<file path="config.mk">
export PLATFORM = ihp-sg13g2
export DESIGN_NAME = mc_bus_slave_flat
export DESIGN_NICKNAME = d
export VERILOG_FILES = /design/src/rtl/mc_bus_if.sv /design/src/rtl/mc_bus_slave.sv /design/src/flat_wrapper.sv
export SDC_FILE = /design/constraint.sdc
export NUM_CORES = 1
export LEC_CHECK = 0
export ABC_CLOCK_PERIOD_IN_PS = 1600
export BUFFER_PORTS_ARGS = -buffer_cell sg13g2_buf_2
export CAP_MARGIN = 20
export CORE_MARGIN = 20
export CORE_UTILIZATION = 51
export DETAILED_ROUTE_END_ITERATION = 7
export GPL_ROUTABILITY_DRIVEN = 0
export PLACE_DENSITY = 0.81
export SETUP_SLACK_MARGIN = 0.2
export SLEW_MARGIN = 20
export SYNTH_ARGS = -nofsm -noshare
export SYNTH_HDL_FRONTEND = slang
export SYNTH_SLANG_ARGS = --single-unit
</file>
<file path="constraint.sdc">
create_clock -name clk -period 1.6 [get_ports clk]
set_clock_uncertainty 0.1 [all_clocks]
set_input_delay 0.32 -clock clk [delete_from_list [all_inputs] [get_ports clk]]
set_output_delay 0.32 -clock clk [all_outputs]
set_load 0.01 [all_outputs]
</file>
<file path="src/rtl/mc_bus_if.sv">
// MCU asynchronous parallel bus between an MCU (master) and mc_bus_slave.
// The bidirectional data pin is carried as inbound data, outbound data and an output enable.
interface mc_bus_if #(
  parameter int MC_DATA_WIDTH = 16,
  parameter int MC_ADD_WIDTH  = 6
);
  logic                     mc_ce;
  logic                     mc_we;
  logic                     mc_oe;
  logic [MC_ADD_WIDTH-1:0]  mc_add;
  logic [MC_DATA_WIDTH-1:0] mc_data_in;
  logic [MC_DATA_WIDTH-1:0] mc_data_out;
  logic                     mc_data_oe;

  modport master (
    output mc_ce, mc_we, mc_oe, mc_add, mc_data_in,
    input  mc_data_out, mc_data_oe
  );

  modport slave (
    input  mc_ce, mc_we, mc_oe, mc_add, mc_data_in,
    output mc_data_out, mc_data_oe
  );
endinterface

</file>
<file path="src/rtl/mc_bus_slave.sv">
// MCU asynchronous-bus register slave with a FIFO read port and a status word.
// Optional feature: define MC_READBACK_EN to make writable slots readable over the bus.
module mc_bus_slave #(
  parameter int MC_DATA_WIDTH = 16,
  parameter int MC_ADD_WIDTH  = 6,
  parameter int NUM_REGS      = 8
) (
  input  logic                              clk,
  input  logic                              rst_n,
  mc_bus_if.slave                           bus,
  output logic [NUM_REGS*MC_DATA_WIDTH-1:0] reg_q_o,
  output logic [NUM_REGS-1:0]               wr_strobe_o,
  input  logic [MC_DATA_WIDTH-1:0]          fifo_rd_data_i,
  input  logic                              fifo_empty_i,
  output logic                              fifo_rd_en_o
);

  localparam int DW = MC_DATA_WIDTH;
  localparam logic [MC_ADD_WIDTH-1:0] FIFO_ADDR   = MC_ADD_WIDTH'(2);
  localparam logic [MC_ADD_WIDTH-1:0] STATUS_ADDR = MC_ADD_WIDTH'(NUM_REGS - 1);

  // Slot 2 is the FIFO port and the top slot is status; neither holds bus-written data.
  function automatic logic slot_writable(input int k);
    return (k != 2) && (k != (NUM_REGS - 1));
  endfunction

  // strobe chains: [0] first flop, [1] synchronized level, [2] edge-detect stage
  logic [2:0] ce_sync_q, we_sync_q, oe_sync_q;
  logic       ce_s, we_s, oe_s;
  logic       ce_rise_s, we_rise_s, oe_rise_s, oe_fall_s;

  logic [MC_ADD_WIDTH-1:0] hold_add_q, hold_add_d;
  logic [DW-1:0]           hold_data_q, hold_data_d;
  logic                    wr_pending_q, wr_pending_d;
  logic                    commit_s;
  logic [NUM_REGS*DW-1:0]  regs_q, regs_d;
  logic [NUM_REGS-1:0]     wr_strobe_q, wr_strobe_d;

  logic [DW-1:0] rd_data_q, rd_data_d;
  logic [DW-1:0] slot_rd_s, status_s, rd_mux_s;
  logic          underflow_q, underflow_d;
  logic          fifo_rd_en_q, fifo_rd_en_d;
  logic          fifo_access_s;

  // Bus strobe synchronizers; idle level is high so reset cannot fake an edge.
  always_ff @(posedge clk or negedge rst_n) begin
    if (!rst_n) begin
      ce_sync_q <= 3'b111;
      we_sync_q <= 3'b111;
      oe_sync_q <= 3'b111;
    end else begin
      ce_sync_q <= {ce_sync_q[1:0], bus.mc_ce};
      we_sync_q <= {we_sync_q[1:0], bus.mc_we};
      oe_sync_q <= {oe_sync_q[1:0], bus.mc_oe};
    end
  end

  assign ce_s      = ce_sync_q[1];
  assign we_s      = we_sync_q[1];
  assign oe_s      = oe_sync_q[1];
  assign ce_rise_s = ce_sync_q[1] & ~ce_sync_q[2];
  assign we_rise_s = we_sync_q[1] & ~we_sync_q[2];
  assign oe_rise_s = oe_sync_q[1] & ~oe_sync_q[2];
  assign oe_fall_s = ~oe_sync_q[1] & oe_sync_q[2];

  // Capture address/data during a write and track whether it is still eligible to commit.
  always_comb begin
    hold_add_d   = hold_add_q;
    hold_data_d  = hold_data_q;
    wr_pending_d = wr_pending_q;
    if (!we_s && !ce_s) begin
      hold_add_d   = bus.mc_add;
      hold_data_d  = bus.mc_data_in;
      wr_pending_d = 1'b1;
    end else if (we_rise_s || ce_rise_s) begin
      wr_pending_d = 1'b0;
    end else begin
      wr_pending_d = wr_pending_q;
    end
  end

  // a chip-enable release before the write strobe rises drops the pending write
  assign commit_s = we_rise_s && !ce_s && wr_pending_q;

  // Commit the held word into its slot and raise that slot's strobe for one cycle.
  always_comb begin
    regs_d      = regs_q;
    wr_strobe_d = '0;
    for (int k = 0; k < NUM_REGS; k++) begin
      if (commit_s && slot_writable(k) && (hold_add_q == MC_ADD_WIDTH'(k))) begin
        regs_d[k*DW +: DW] = hold_data_q;
        wr_strobe_d[k]     = 1'b1;
      end else begin
        wr_strobe_d[k]     = 1'b0;
      end
    end
  end

  assign status_s = {{(DW-2){1'b0}}, underflow_q, fifo_empty_i};

  // Writable-slot read value; zero unless readback is built in.
  always_comb begin
    slot_rd_s = '0;
`ifdef MC_READBACK_EN
    for (int k = 0; k < NUM_REGS; k++) begin
      slot_rd_s = slot_rd_s |
                  ((slot_writable(k) && (bus.mc_add == MC_ADD_WIDTH'(k))) ?
                   regs_q[k*DW +: DW] : {DW{1'b0}});
    end
`else
    slot_rd_s = {DW{1'b0}};
`endif
  end

  // Address mux; out-of-range addresses fall through to a zero slot value.
  always_comb begin
    if (bus.mc_add == FIFO_ADDR) begin
      rd_mux_s = fifo_empty_i ? {DW{1'b0}} : fifo_rd_data_i;
    end else if (bus.mc_add == STATUS_ADDR) begin
      rd_mux_s = status_s;
    end else begin
      rd_mux_s = slot_rd_s;
    end
  end

  // a concurrent write (we low) suppresses the FIFO side effects of the read
  assign fifo_access_s = oe_fall_s && !ce_s && we_s && (bus.mc_add == FIFO_ADDR);

  // Read data tracks while oe is idle, freezes on oe fall, pops the FIFO once per pulse.
  always_comb begin
    rd_data_d    = rd_data_q;
    underflow_d  = underflow_q;
    fifo_rd_en_d = 1'b0;
    if (oe_s) begin
      rd_data_d = rd_mux_s;
      if (oe_rise_s && (bus.mc_add == STATUS_ADDR)) begin
        underflow_d = 1'b0;
      end else begin
        underflow_d = underflow_q;
      end
    end else if (fifo_access_s) begin
      if (fifo_empty_i) begin
        rd_data_d   = {DW{1'b0}};
        underflow_d = 1'b1;
      end else begin
        rd_data_d    = fifo_rd_data_i;
        fifo_rd_en_d = 1'b1;
      end
    end else begin
      rd_data_d = rd_data_q;
    end
  end

  // State registers.
  always_ff @(posedge clk or negedge rst_n) begin
    if (!rst_n) begin
      hold_add_q   <= '0;
      hold_data_q  <= '0;
      wr_pending_q <= 1'b0;
      regs_q       <= '0;
      wr_strobe_q  <= '0;
      rd_data_q    <= '0;
      underflow_q  <= 1'b0;
      fifo_rd_en_q <= 1'b0;
    end else begin
      hold_add_q   <= hold_add_d;
      hold_data_q  <= hold_data_d;
      wr_pending_q <= wr_pending_d;
      regs_q       <= regs_d;
      wr_strobe_q  <= wr_strobe_d;
      rd_data_q    <= rd_data_d;
      underflow_q  <= underflow_d;
      fifo_rd_en_q <= fifo_rd_en_d;
    end
  end

  assign reg_q_o         = regs_q;
  assign wr_strobe_o     = wr_strobe_q;
  assign fifo_rd_en_o    = fifo_rd_en_q;
  assign bus.mc_data_out = rd_data_q;
  // pad enable follows the raw pins so the MCU sees data within its own access window
  assign bus.mc_data_oe  = ~bus.mc_ce & ~bus.mc_oe & bus.mc_we;

endmodule

</file>
<file path="src/flat_wrapper.sv">
// flat-port wrapper written by rule: the top's interface ports become plain ports
module mc_bus_slave_flat 
#(
  parameter int MC_DATA_WIDTH = 16,
  parameter int MC_ADD_WIDTH  = 6,
  parameter int NUM_REGS      = 8
)
  (clk, rst_n, reg_q_o, wr_strobe_o, fifo_rd_data_i, fifo_empty_i, fifo_rd_en_o, bus_mc_ce, bus_mc_we, bus_mc_oe, bus_mc_add, bus_mc_data_in, bus_mc_data_out, bus_mc_data_oe);
  mc_bus_if #(.MC_DATA_WIDTH(MC_DATA_WIDTH), .MC_ADD_WIDTH(MC_ADD_WIDTH)) bus_i ();
  input  logic clk;
  input  logic rst_n;
  output logic [NUM_REGS*MC_DATA_WIDTH-1:0] reg_q_o;
  output logic [NUM_REGS-1:0] wr_strobe_o;
  input  logic [MC_DATA_WIDTH-1:0] fifo_rd_data_i;
  input  logic fifo_empty_i;
  output logic fifo_rd_en_o;
  input wire logic [$bits(bus_i.mc_ce)-1:0] bus_mc_ce;
  input wire logic [$bits(bus_i.mc_we)-1:0] bus_mc_we;
  input wire logic [$bits(bus_i.mc_oe)-1:0] bus_mc_oe;
  input wire logic [$bits(bus_i.mc_add)-1:0] bus_mc_add;
  input wire logic [$bits(bus_i.mc_data_in)-1:0] bus_mc_data_in;
  output wire logic [$bits(bus_i.mc_data_out)-1:0] bus_mc_data_out;
  output wire logic [$bits(bus_i.mc_data_oe)-1:0] bus_mc_data_oe;
  assign bus_i.mc_ce = bus_mc_ce;
  assign bus_i.mc_we = bus_mc_we;
  assign bus_i.mc_oe = bus_mc_oe;
  assign bus_i.mc_add = bus_mc_add;
  assign bus_i.mc_data_in = bus_mc_data_in;
  assign bus_mc_data_out = bus_i.mc_data_out;
  assign bus_mc_data_oe = bus_i.mc_data_oe;
  mc_bus_slave #(.MC_DATA_WIDTH(MC_DATA_WIDTH), .MC_ADD_WIDTH(MC_ADD_WIDTH), .NUM_REGS(NUM_REGS)) u_core (.clk(clk), .rst_n(rst_n), .bus(bus_i), .reg_q_o(reg_q_o), .wr_strobe_o(wr_strobe_o), .fifo_rd_data_i(fifo_rd_data_i), .fifo_empty_i(fifo_empty_i), .fifo_rd_en_o(fifo_rd_en_o));
endmodule
</file>
==> metrics.md, run 1 <==
| Metric | Value |
|---|---|
| Status | finished, violations left |
| Violated checks | max-fanout violations |
| Worst hold path type | input port to register |
| Yosys Warn Count | 1 |
| Final #Nets | 728 |
| Max-fanout violation count | 1 |
| I/O pins | 198 |
| Worst path required time | 1.18 ns |
| Relative slew margins | 90.4% |
| Worst-Margin Slew | ~0.24 ns |
| First-pass GRT wire length | 33.7 mm |
| Static Leak | between 500 and 600 nW |
| Drt initial violations | between 150 and 200 |
| Root Buffer | buf_8 |
| Vias in the first global route | 4395 |
| Drt wl/cell | 33.3 um |
| Hpwl dp | 17.8 mm |
| Antenna Cells | 0 |
| Max Clk Rate | 0.731 GHz |
| Top cell type's share of synthesized area | approximately two thirds |
| Number of synthesized register bits | 152 |
| MaxCap Viol Count | 0 |
| Syn_area_per_cell | 26.0 um2 |
| Synth cell types | 25 |
| ANT nets after route | 0 |
| CTS tree | done |
| PortBufs | 163 |
| Pwr Total | 10.2 mW |
| Worst skew pair latency | approximately 0.36 ns |
| Worst Path Arrival | 0.95 ns |
| Cell Area, Synth | 10900 um2 |
| Tap Count | 0 |
| Vias per std cell | ~6 |
| Pre-antenna DRT Iters | 4 |
| Critical Path Sink Type | primary output |
| Sequential share of the synthesized area | around 68% |
| Fin crit share | 85.5% |
| Final Non-Filler Cells | 690 |
| Residual DRC count | 0 |
| CTS Buf Count | 49 |
| Routed WL | 23.0 mm |
| Power Dens Cells | 707 nW/um2 |
| Final Critical Period | 1.37 ns |
| Crit path max fanout | 2 |
| Most common cell after layout, fill and taps aside | buf_2 |
| Largest net degree at the start of global routing | 17 |
| RSZ-0062 raised after global routing | false |
| Most frequent cells in the layout | 177 x buf_2, 152 x dfrbpq_1, 120 x mux2_1, 44 x buf_1 |
| Setup-failing EPs final | 0 |
| Post-Synthesis Cells | 421 |
| Worst-path clk slew | approximately 0.02 ns |
| Area of the core | 21000 um2 |
| CTS Buffer Depth | 3 |
| Setup tns final | 0 ns |
| Worst vdd ir | 7000 uV |
| Startpoint types | input port |
| Syn-to-layout area delta | 31.4% |
| Hold Vio Cnt, Final | 0 |
| Share of cells above drive strength 1 | 34.6% |
| Top cells by area, synth | dfrbpq_1 68%, mux2_1 20%, buf_1 2.9% |
| Total GRT Usage | about 8.8% |
| Die Wd | 186 um |
| Initial Util | 52.2% |
| Max-slew violation count | 0 |
| TritonCTS sink count | 152 |
| H-Tree Depth | 5 |
| Die H | 186 um |
| Overall die area | 34800 um2 |
| Initial antenna violation count | 0 |
| Area leader, netlist | dfrbpq_1 |
| Row cnt | 38 |
| Placed Instances | 625 |
| Setup CP Type | input port to primary output |
| Vias | 4028 |
| Congestion Overflow GR | 0 |
==> cell families (layout without fill, tap and decap cells) <==
| group | after synthesis | count (layout) | synth area share (%) |
|---|---|---|---|
| muxes | 120 | 120 | 19.9 |
| other | 1 | 34 | 0.0663 |
| DFF | 152 | 152 | 68.1 |
| AOI/OAI and AO/OA | 19 | 19 | 1.63 |
| and+or+nand+nor | 52 | 52 | 5.16 |
| buffers and inverters | 77 | 313 | 5.18 |
==> power by group <==
| part | switching (mW) | total, mW | internal [mW] |
|---|---|---|---|
| clock network | 1.29 | 4.26 | 2.97 |
| logic | 0.200 | 0.399 | 0.198 |
| registers | 0.130 | 5.50 | 5.37 |
| total | 1.62 | 10.2 | 8.55 |
==> flip-flops by register name (all words and copies together), names as in the netlist <==
| name | count |
|---|---|
| u_core.fifo_rd_en_o | 1 |
| u_core.wr_strobe_o | 6 |
| u_core.underflow_q | 1 |
| u_core.bus.mc_data_out | 16 |
| u_core.oe_sync_q | 3 |
| u_core.hold_data_q | 16 |
| u_core.we_sync_q | 3 |
| u_core.hold_add_q | 6 |
| u_core.ce_sync_q | 3 |
| u_core.reg_q_o | 96 |
| u_core.wr_pending_q | 1 |
==> timing repair <==
action | in CTS | in global routing
setup endpoints to repair | 52 | 48
pin swaps | 1 | 1
hold buffers | 3 | 0
gates resized for setup | 1 | 11
setup buffers | 1 | 4
endpoints found under the hold margin | 3 | 0
==> cells in the mapped netlist (all sizes together) <==
cell / number
a21o: 1
a21oi: 2
a22oi: 1
and4: 2
buf: 50
dfrbpq: 152
inv: 27
mux2: 120
nand2: 3
nand2b: 2
nand3: 4
nand3b: 2
nand4: 18
nor2: 5
nor2b: 7
nor3: 5
nor4: 1
o21ai: 15
or2: 1
or4: 2
tielo: 1
==> layer usage <==
layer | GRT usage, % | routed length (um)
Metal5 | 0 | 0
Metal4 | 0.0654 | 425
Metal3 | 14.5 | 10600
Metal2 | 21.5 | 12000
==> final timing paths <==
check                               startpoint                          to  slack [ns]  cells past startpoint
setup / recovery                     bus_mc_oe              bus_mc_data_oe        0.23                      4
hold / removal              fifo_rd_data_i[13]  u_core.bus.mc_data_out[13]        0.03                      3
setup reg to reg           u_core.ce_sync_q[1]          u_core.reg_q_o[72]        0.29                      7
hold reg to reg            u_core.oe_sync_q[0]         u_core.oe_sync_q[1]        0.09                      0
max in group asynchronous                rst_n         u_core.wr_pending_q        0.76                      3
min in group asynchronous                rst_n          u_core.reg_q_o[99]        0.21                      2
==> layout make-up <==
class / count / area [um2]
tie cells: 34 / 247
clock inverters: 8 / 43.5
multi-input cells: 191 / 2930
fillers: 873 / 6580
flip-flops and latches: 152 / 7450
clock buffers: 49 / 1500
repair buffers: 229 / 2060
inverters: 27 / 147
==> metrics by stage <==
step	area [um2]	utilization [%]	worst slack [ns]	hold slack (ns)
floorplan	11200	-	0.212	0.0836
CTS	14300	68.3	0.213	0.0128
global placement	12700	60.6	0.154	0.0846
finish	14400	68.6	0.233	0.0332
detailed placement	12700	60.6	0.0800	0.0867
global route	14400	68.6	0.203	0.0112
==> critical path, stage by stage <==
cell and delay [ns]:
dlygate4sd3_1 0.36, buf_2 0.09, nor3_2 0.08, buf_2 0.09
Power figures use the tool's default switching activity.
==> run 2, diff against run 1 <==
Settings changed: CORE_UTILIZATION 51 to 25, CTS_CLUSTER_SIZE from default to 4, PLACE_DENSITY 0.81 to default, REMOVE_ABC_BUFFERS from default to 1.
==> run 2 against run 1 <==
Compared with the run above:
- the flow still finishes with violations (max-fanout violations)
- final area rose by 5.0%
- die area grew 79%
- critical path depth did not move
- cell count rose by 5.9%
- total power grew 0.60%
==> metrics.md, run 2 (synthesis results as in run 1) <==
| Metric | Value |
|---|---|
| Status | finished, violations left |
| Violated checks | max-fanout violations |
| Worst setup path end | bus_mc_data_oe |
| Vias in the first global route | 4291 |
| PortBufs | roughly 160 |
| TritonCTS sink count | around 150 |
| Worst Path Arrival | 0.95 ns |
| Buffers and inverters on the worst path | 3 |
| Drt initial violations | 117 |
| Placed cell area | 12800 um2 |
| CTS tree | done |
| Crit-path leading delay family | buffers and inverters |
| Worst-Margin Slew | 0.289 ns |
| Flop2flop setup slack | 0.31 ns |
| CTS Buffer Depth | 3 |
| Initial antenna violation count | 0 |
| Max-slew violation count | 0 |
| Syn-to-layout area delta | 38.0% |
| Max-fanout violation count | 1 |
| Top Layer Used | Metal4 |
| Setup tns final | 0 ns |
| First-pass GRT wire length | 34.7 mm |
| Row cnt | 54 |
| Overall die area | 62100 um2 |
| Worst skew pair latency | 0.38 ns |
| Register area | 7450 um2 |
| CP peak stage delay | between 0.3 and 0.4 ns |
| Drt wl/cell | between 30 and 40 um |
| Worst r2r src | u_core.wr_pending_q |
| Share of cells above drive strength 1 | 36.1% |
| Worst hold path type | input port to register |
| Crit-path cells | dlygate4sd3_1, buf_2, nor3_2, buf_2 |
| MaxCap Viol Count | 0 |
| Critical Path Sink Type | primary output |
| Startpoint types | input port |
| Largest net degree at the start of global routing | 17 |
| R2R Path End | u_core.reg_q_o[82] |
| Root Buffer | buf_8 |
| Residual DRC count | 0 |
| Max reg flops | 96 |
| Final Instance Area | 15100 um2 |
| Metal3 WL | between 10 and 15 mm |
| Crit path max fanout | 2 |
| Pre-antenna DRT Iters | 4 |
| Worst Setup Slack post-DPL | between 0.07 and 0.08 ns |
| Metal2 WL | around 12 mm |
| Most frequent cells in the layout | 181 x buf_2, 149 x dfrbpq_1, 120 x mux2_1, 44 x buf_8, 43 x buf_1 |
| Fin crit share | 85.3% |
| Hold Crit Depth | 3 |
| Setup CP Type | input port to primary output |
| Vias per std cell | 5.39 |
| Metal4 wire len | 76 um |
| Max Clk Rate | 0.732 GHz |
| Final Core Density | 35.4% |
| Routed WL | 24.8 mm |
| Die H | 249 um |
| RSZ-0062 raised after global routing | true |
| ANT nets after route | 0 |
| Crit path top cell by count | buf_2 |
| Hpwl dp | 19.1 mm |
| # fillers | roughly 2600 |
| Final Non-Filler Cells | 731 |
| Worst vdd ir | between 4000 and 5000 uV |
| Hold Vio Cnt, Final | 0 |
| Crit path depth | 4 |
| Worst setup margin | roughly 0.23 ns |
| Area of the core | 42600 um2 |
| Worst path required time | 1.18 ns |
| Static Leak | 1840 nW |
| Congestion Overflow GR | 0 |
| Relative slew margins | about nine tenths |
| Hold WS | 0.0319 ns |
| CP max stage cell | dlygate4sd3_1 |
| Most common cell after layout, fill and taps aside | buf_2 |
| CTS Buf Count | 49 |
| Pwr Total | 10.2 mW |
| Setup-failing EPs final | 0 |
| CP startpoint | bus_mc_ce |
| Final Critical Period | 1.37 ns |
| Die Wd | 249 um |
| Total GRT Usage | under 10% |
| Worst-path clk slew | 0.03 ns |
| I/O pins | 198 |
| Tap Count | 0 |
| H-Tree Depth | 5 |
| Final #Nets | 769 |
| Antenna Cells | 0 |
| Power Dens Cells | roughly 680 nW/um2 |
| Worst r2r path cells | 7 |
| Placed Instances | 624 |
| Initial Util | 25.7% |
| Vias | around 3900 |
| Multi-input logic area | just under 3000 um2 |
## run 2: cell types whose count changed in the layout (fill, tap and decap cells not counted), moves of 3 or more
cell / before / now
dlygate4sd3_1: 3 / 25
buf_8: 35 / 44
dfrbpq_1: 152 / 149
dfrbpq_2: 0 / 3
buf_4: 3 / 10
buf_2: 177 / 181
## run 2: how the worst min path moves through the flow
stage | from | endpoint | slack, ns
after floorplan | u_core.ce_sync_q[0] | u_core.ce_sync_q[1] | 0.08
final | fifo_rd_data_i[13] | u_core.bus.mc_data_out[13] | 0.03
after global routing | bus_mc_data_in[7] | u_core.hold_data_q[7] | 0.01
after CTS | fifo_rd_data_i[13] | u_core.bus.mc_data_out[13] | 0.0007
after detailed placement | u_core.we_sync_q[0] | u_core.we_sync_q[1] | 0.09
after global placement | u_core.ce_sync_q[0] | u_core.ce_sync_q[1] | 0.08
## run 2: layout make-up
class                   instances  area share [%]
clock buffers                  49            9.97
multi-input cells             191            19.4
clock inverters                 8           0.288
flip-flops and latches        152            49.4
inverters                      27           0.974
tie cells                      34            1.63
repair buffers                270            18.3
## run 2: worst min-delay path: cells and delay by family
| kind | cells | cell delay (ns) |
|---|---|---|
| buffers and inverters | 1 | 0.06 |
| AND/OR/NAND/NOR | 1 | 0.04 |
| AO/OA/AOI/OAI | 1 | 0.04 |
## run 2: timing repair
item                                    CTS  global route
hold endpoints to repair                  5            20
pin swaps                                 2             6
endpoints found under the setup margin   39            90
gates resized for setup                   2            24
setup buffers                             4            21
hold buffers                              5            20
## run 2: per-layer routing
| layer | vias up | track usage [%] |
|---|---|---|
| Metal3 | 14 | 9.71 |
| Metal1 | 2135 | - |
| Metal2 | 1789 | 11.2 |
| Metal4 | 0 | 0 |
| Metal5 | - | 0 |
## run 2: power breakdown
part | switching, mW | internal [mW] | total, mW
combinational | 0.204 | 0.234 | 0.438
sequential | 0.122 | 5.38 | 5.50
clock | 1.31 | 2.98 | 4.29
total | 1.63 | 8.59 | 10.2
==> run 3, diff against run 2 <==
Settings changed: ABC_AREA from default to 1.
==> run 3 against run 2 <==
Compared with the run above:
- the run still ends with max-fanout violations unresolved
- area after synthesis is 2.3% higher
- die area is 1.9% higher
- worst setup slack better by 0.0020 ns
- clock power hardly changed
- worst hold slack better by 0.0069 ns
- clock-buffer cell count stayed put
- first-iteration DRC count is 12% higher
- cell count is 25% higher
- largest power group unchanged
==> metrics.md, run 3 <==
| Metric | Value |
|---|---|
| Post-synth top cells | 153 x nand2_1, 152 x dfrbpq_1, 101 x o21ai_1, 40 x buf_1, 35 x nor2_1 |
| CTS Buf Count | 49 |
| Antenna Cells | 0 |
| Worst-Margin Slew | 0.254 ns |
| Setup tns final | 0 ns |
| Largest family of logic cells by synthesized area | simple AND/OR/NAND/NOR gates |
| Worst vdd ir | 4910 uV |
| CTS tree | done |
| Static Leak | 1900 nW |
| Cell Area, Synth | 11200 um2 |
| Compound-Gate Fraction of Synth Area | 9.56% |
| Congestion Overflow GR | 0 |
| Top-count cell post-synth | nand2_1 |
| Max-fanout violation count | 1 |
| Crit-path cells | dlygate4sd3_1, buf_2, nor3_2, buf_2 |
| Worst Path Arrival | 0.94 ns |
| Area of the core | 43900 um2 |
| Syn_area_per_cell | 18.4 um2 |
| Critical Path Sink Type | primary output |
| Drt initial violations | around 130 |
| Share of cells above drive strength 1 | 29.0% |
| Xor/xnor share of the synthesized area | 0% |
| Buffers and inverters on the worst path | 3 |
| Die H | 252 um |
| Yosys Warn Count | 1 |
| Number of synthesized register bits | 152 |
| Worst skew pair latency | around 0.38 ns |
| Largest net degree at the start of global routing | 17 |
| Syn-to-layout area delta | 34.8% |
| Most common cell after layout, fill and taps aside | buf_2 |
| Final Non-Filler Cells | 914 |
| Startpoint types | input port |
| Initial antenna violation count | 0 |
| Hpwl dp | about 21 mm |
| Worst hold path type | input port to register |
| Worst-path clk slew | 0.02 ns |
| ANT nets after route | 0 |
| Power Dens Cells | between 600 and 700 nW/um2 |
| Relative slew margins | 89.9% |
| Fin crit share | 85.2% |
| Worst path required time | 1.18 ns |
| Setup CP Type | input port to primary output |
| I/O pins | 198 |
| Initial Util | about a quarter |
| Residual DRC count | 0 |
| Overall die area | around 63000 um2 |
| Mux contribution to synthesized area | 0.486% |
| Tap Count | 0 |
| Post-Synthesis Cells | 607 |
| Sequential share of the synthesized area | 66.5% |
| Status | finished, violations left |
| Crit-path leading delay family | buffers and inverters |
| Vias in the first global route | 5140 |
| Crit path max fanout | 2 |
| Final #Nets | 952 |
| Row cnt | between 50 and 60 |
| Max Clk Rate | 0.733 GHz |
| RSZ-0062 raised after global routing | true |
| CTS Buffer Depth | 3 |
| Simple-gate portion of the synthesized area | 16.3% |
| H-Tree Depth | 5 |
| Top cells by area, synth | dfrbpq_1 67%, nand2_1 9.9%, o21ai_1 8.2% |
| Violated checks | max-fanout violations |
| CP peak stage delay | 0.36 ns |
| Dominant synthesized flop cell | dfrbpq_1 |
| Pre-antenna DRT Iters | 4 |
| CP max stage cell | dlygate4sd3_1 |
| Total GRT Usage | under 10% |
| Vias per std cell | 5.35 |
| TritonCTS sink count | 152 |
| Most frequent cells in the layout | 181 x buf_2, 153 x nand2_1, 151 x dfrbpq_1, 101 x o21ai_1, 65 x buf_1 |
| Synth cell types | 23 |
| Die Wd | 252 um |
| Routed WL | 26.5 mm |
| Area leader, netlist | dfrbpq_1 |
| Placed Instances | around 820 |
| Root Buffer | buf_8 |
| Top cell type's share of synthesized area | 66.5% |
| Crit path top cell by count | buf_2 |
| Max-slew violation count | 0 |
| Max reg flops | 96 |
| PortBufs | 163 |
| Setup-failing EPs final | 0 |
| MaxCap Viol Count | 0 |
| First-pass GRT wire length | 38.3 mm |
| Drt wl/cell | 29.0 um |
| Hold Vio Cnt, Final | 0 |
| Vias | 4888 |
| Final Critical Period | 1.36 ns |
[run 3: cell types whose count changed after synthesis, moves of 15 or more]
cell / before / now
nand2_1: 3 / 153
mux2_1: 120 / 3
o21ai_1: 15 / 101
nor2_1: 5 / 35
buf_4: 0 / 17
nand4_1: 18 / 1
nand3_1: 4 / 20
a21oi_1: 2 / 17
[run 3: timing repair]
action | CTS | global route
setup endpoints to repair | 0 | 75
setup buffers | 0 | 19
hold buffers | 3 | 12
gates resized for setup | 0 | 24
hold endpoints to repair | 3 | 12
[run 3: cell families after synthesis]
logic type	Yosys count
and+or+nand+nor	236
DFF	152
AOI/OAI and AO/OA	118
buffers and inverters	97
muxes	3
other	1
[run 3: through the flow]
stage / cell area, um2 / power [mW] / util, % / setup WS (ns) / hold slack (ns)
floorplan: 10800 / 5.79 / - / 0.210 / 0.0836
global placement: 13000 / 6.13 / 29.7 / 0.163 / 0.0845
detailed placement: 13000 / 6.14 / 29.7 / 0.110 / 0.0842
CTS: 14600 / 10.5 / 33.3 / 0.213 / 0.0122
global route: 15100 / 10.8 / 34.4 / 0.167 / 0.000118
finish: 15100 / 10.4 / 34.4 / 0.237 / 0.0387
[run 3: power breakdown]
group / switching (mW) / total [mW] / internal (mW)
Clock: 1.31 / 4.29 / 2.98
Combinational: 0.356 / 0.593 / 0.236
Sequential: 0.0841 / 5.53 / 5.45
Total: 1.75 / 10.4 / 8.66
[run 3: final timing paths]
kind                                       from                          to  slack (ns)  cells past startpoint
setup / recovery                      bus_mc_oe              bus_mc_data_oe        0.24                      4
hold / removal                bus_mc_data_in[3]       u_core.hold_data_q[3]        0.04                      3
setup reg to reg           u_core.hold_add_q[4]           u_core.reg_q_o[0]        0.34                      8
hold reg to reg             u_core.oe_sync_q[0]         u_core.oe_sync_q[1]        0.09                      0
max in group asynchronous                 rst_n          u_core.reg_q_o[90]        0.83                      4
min in group asynchronous                 rst_n  u_core.bus.mc_data_out[15]        0.14                      1
[run 3: routing by layer]
| layer | up-vias | GRT usage, % | wire [um] |
|---|---|---|---|
| Metal1 | 2633 | - | - |
| Metal5 | - | 0 | 0 |
| Metal4 | 0 | 0 | 135 |
| Metal3 | 21 | 9.85 | 13000 |
| Metal2 | 2234 | 12.2 | 13400 |
[run 3: tightest hold or removal path, delay by kind of cell]
family                 cells  cell delay (ns)
and+or+nand+nor            1             0.03
AOI/OAI and AO/OA          1             0.04
buffers and inverters      1             0.05
[run 3: area by class of cell]
cell class	count	area, um2
inverters	34	192
clock buffers	49	1500
flip-flops and latches	152	7450
tie cells	34	247
repair buffers	280	2680
multi-input cells	357	2970
clock inverters	8	43.5
fillers	2837	28800
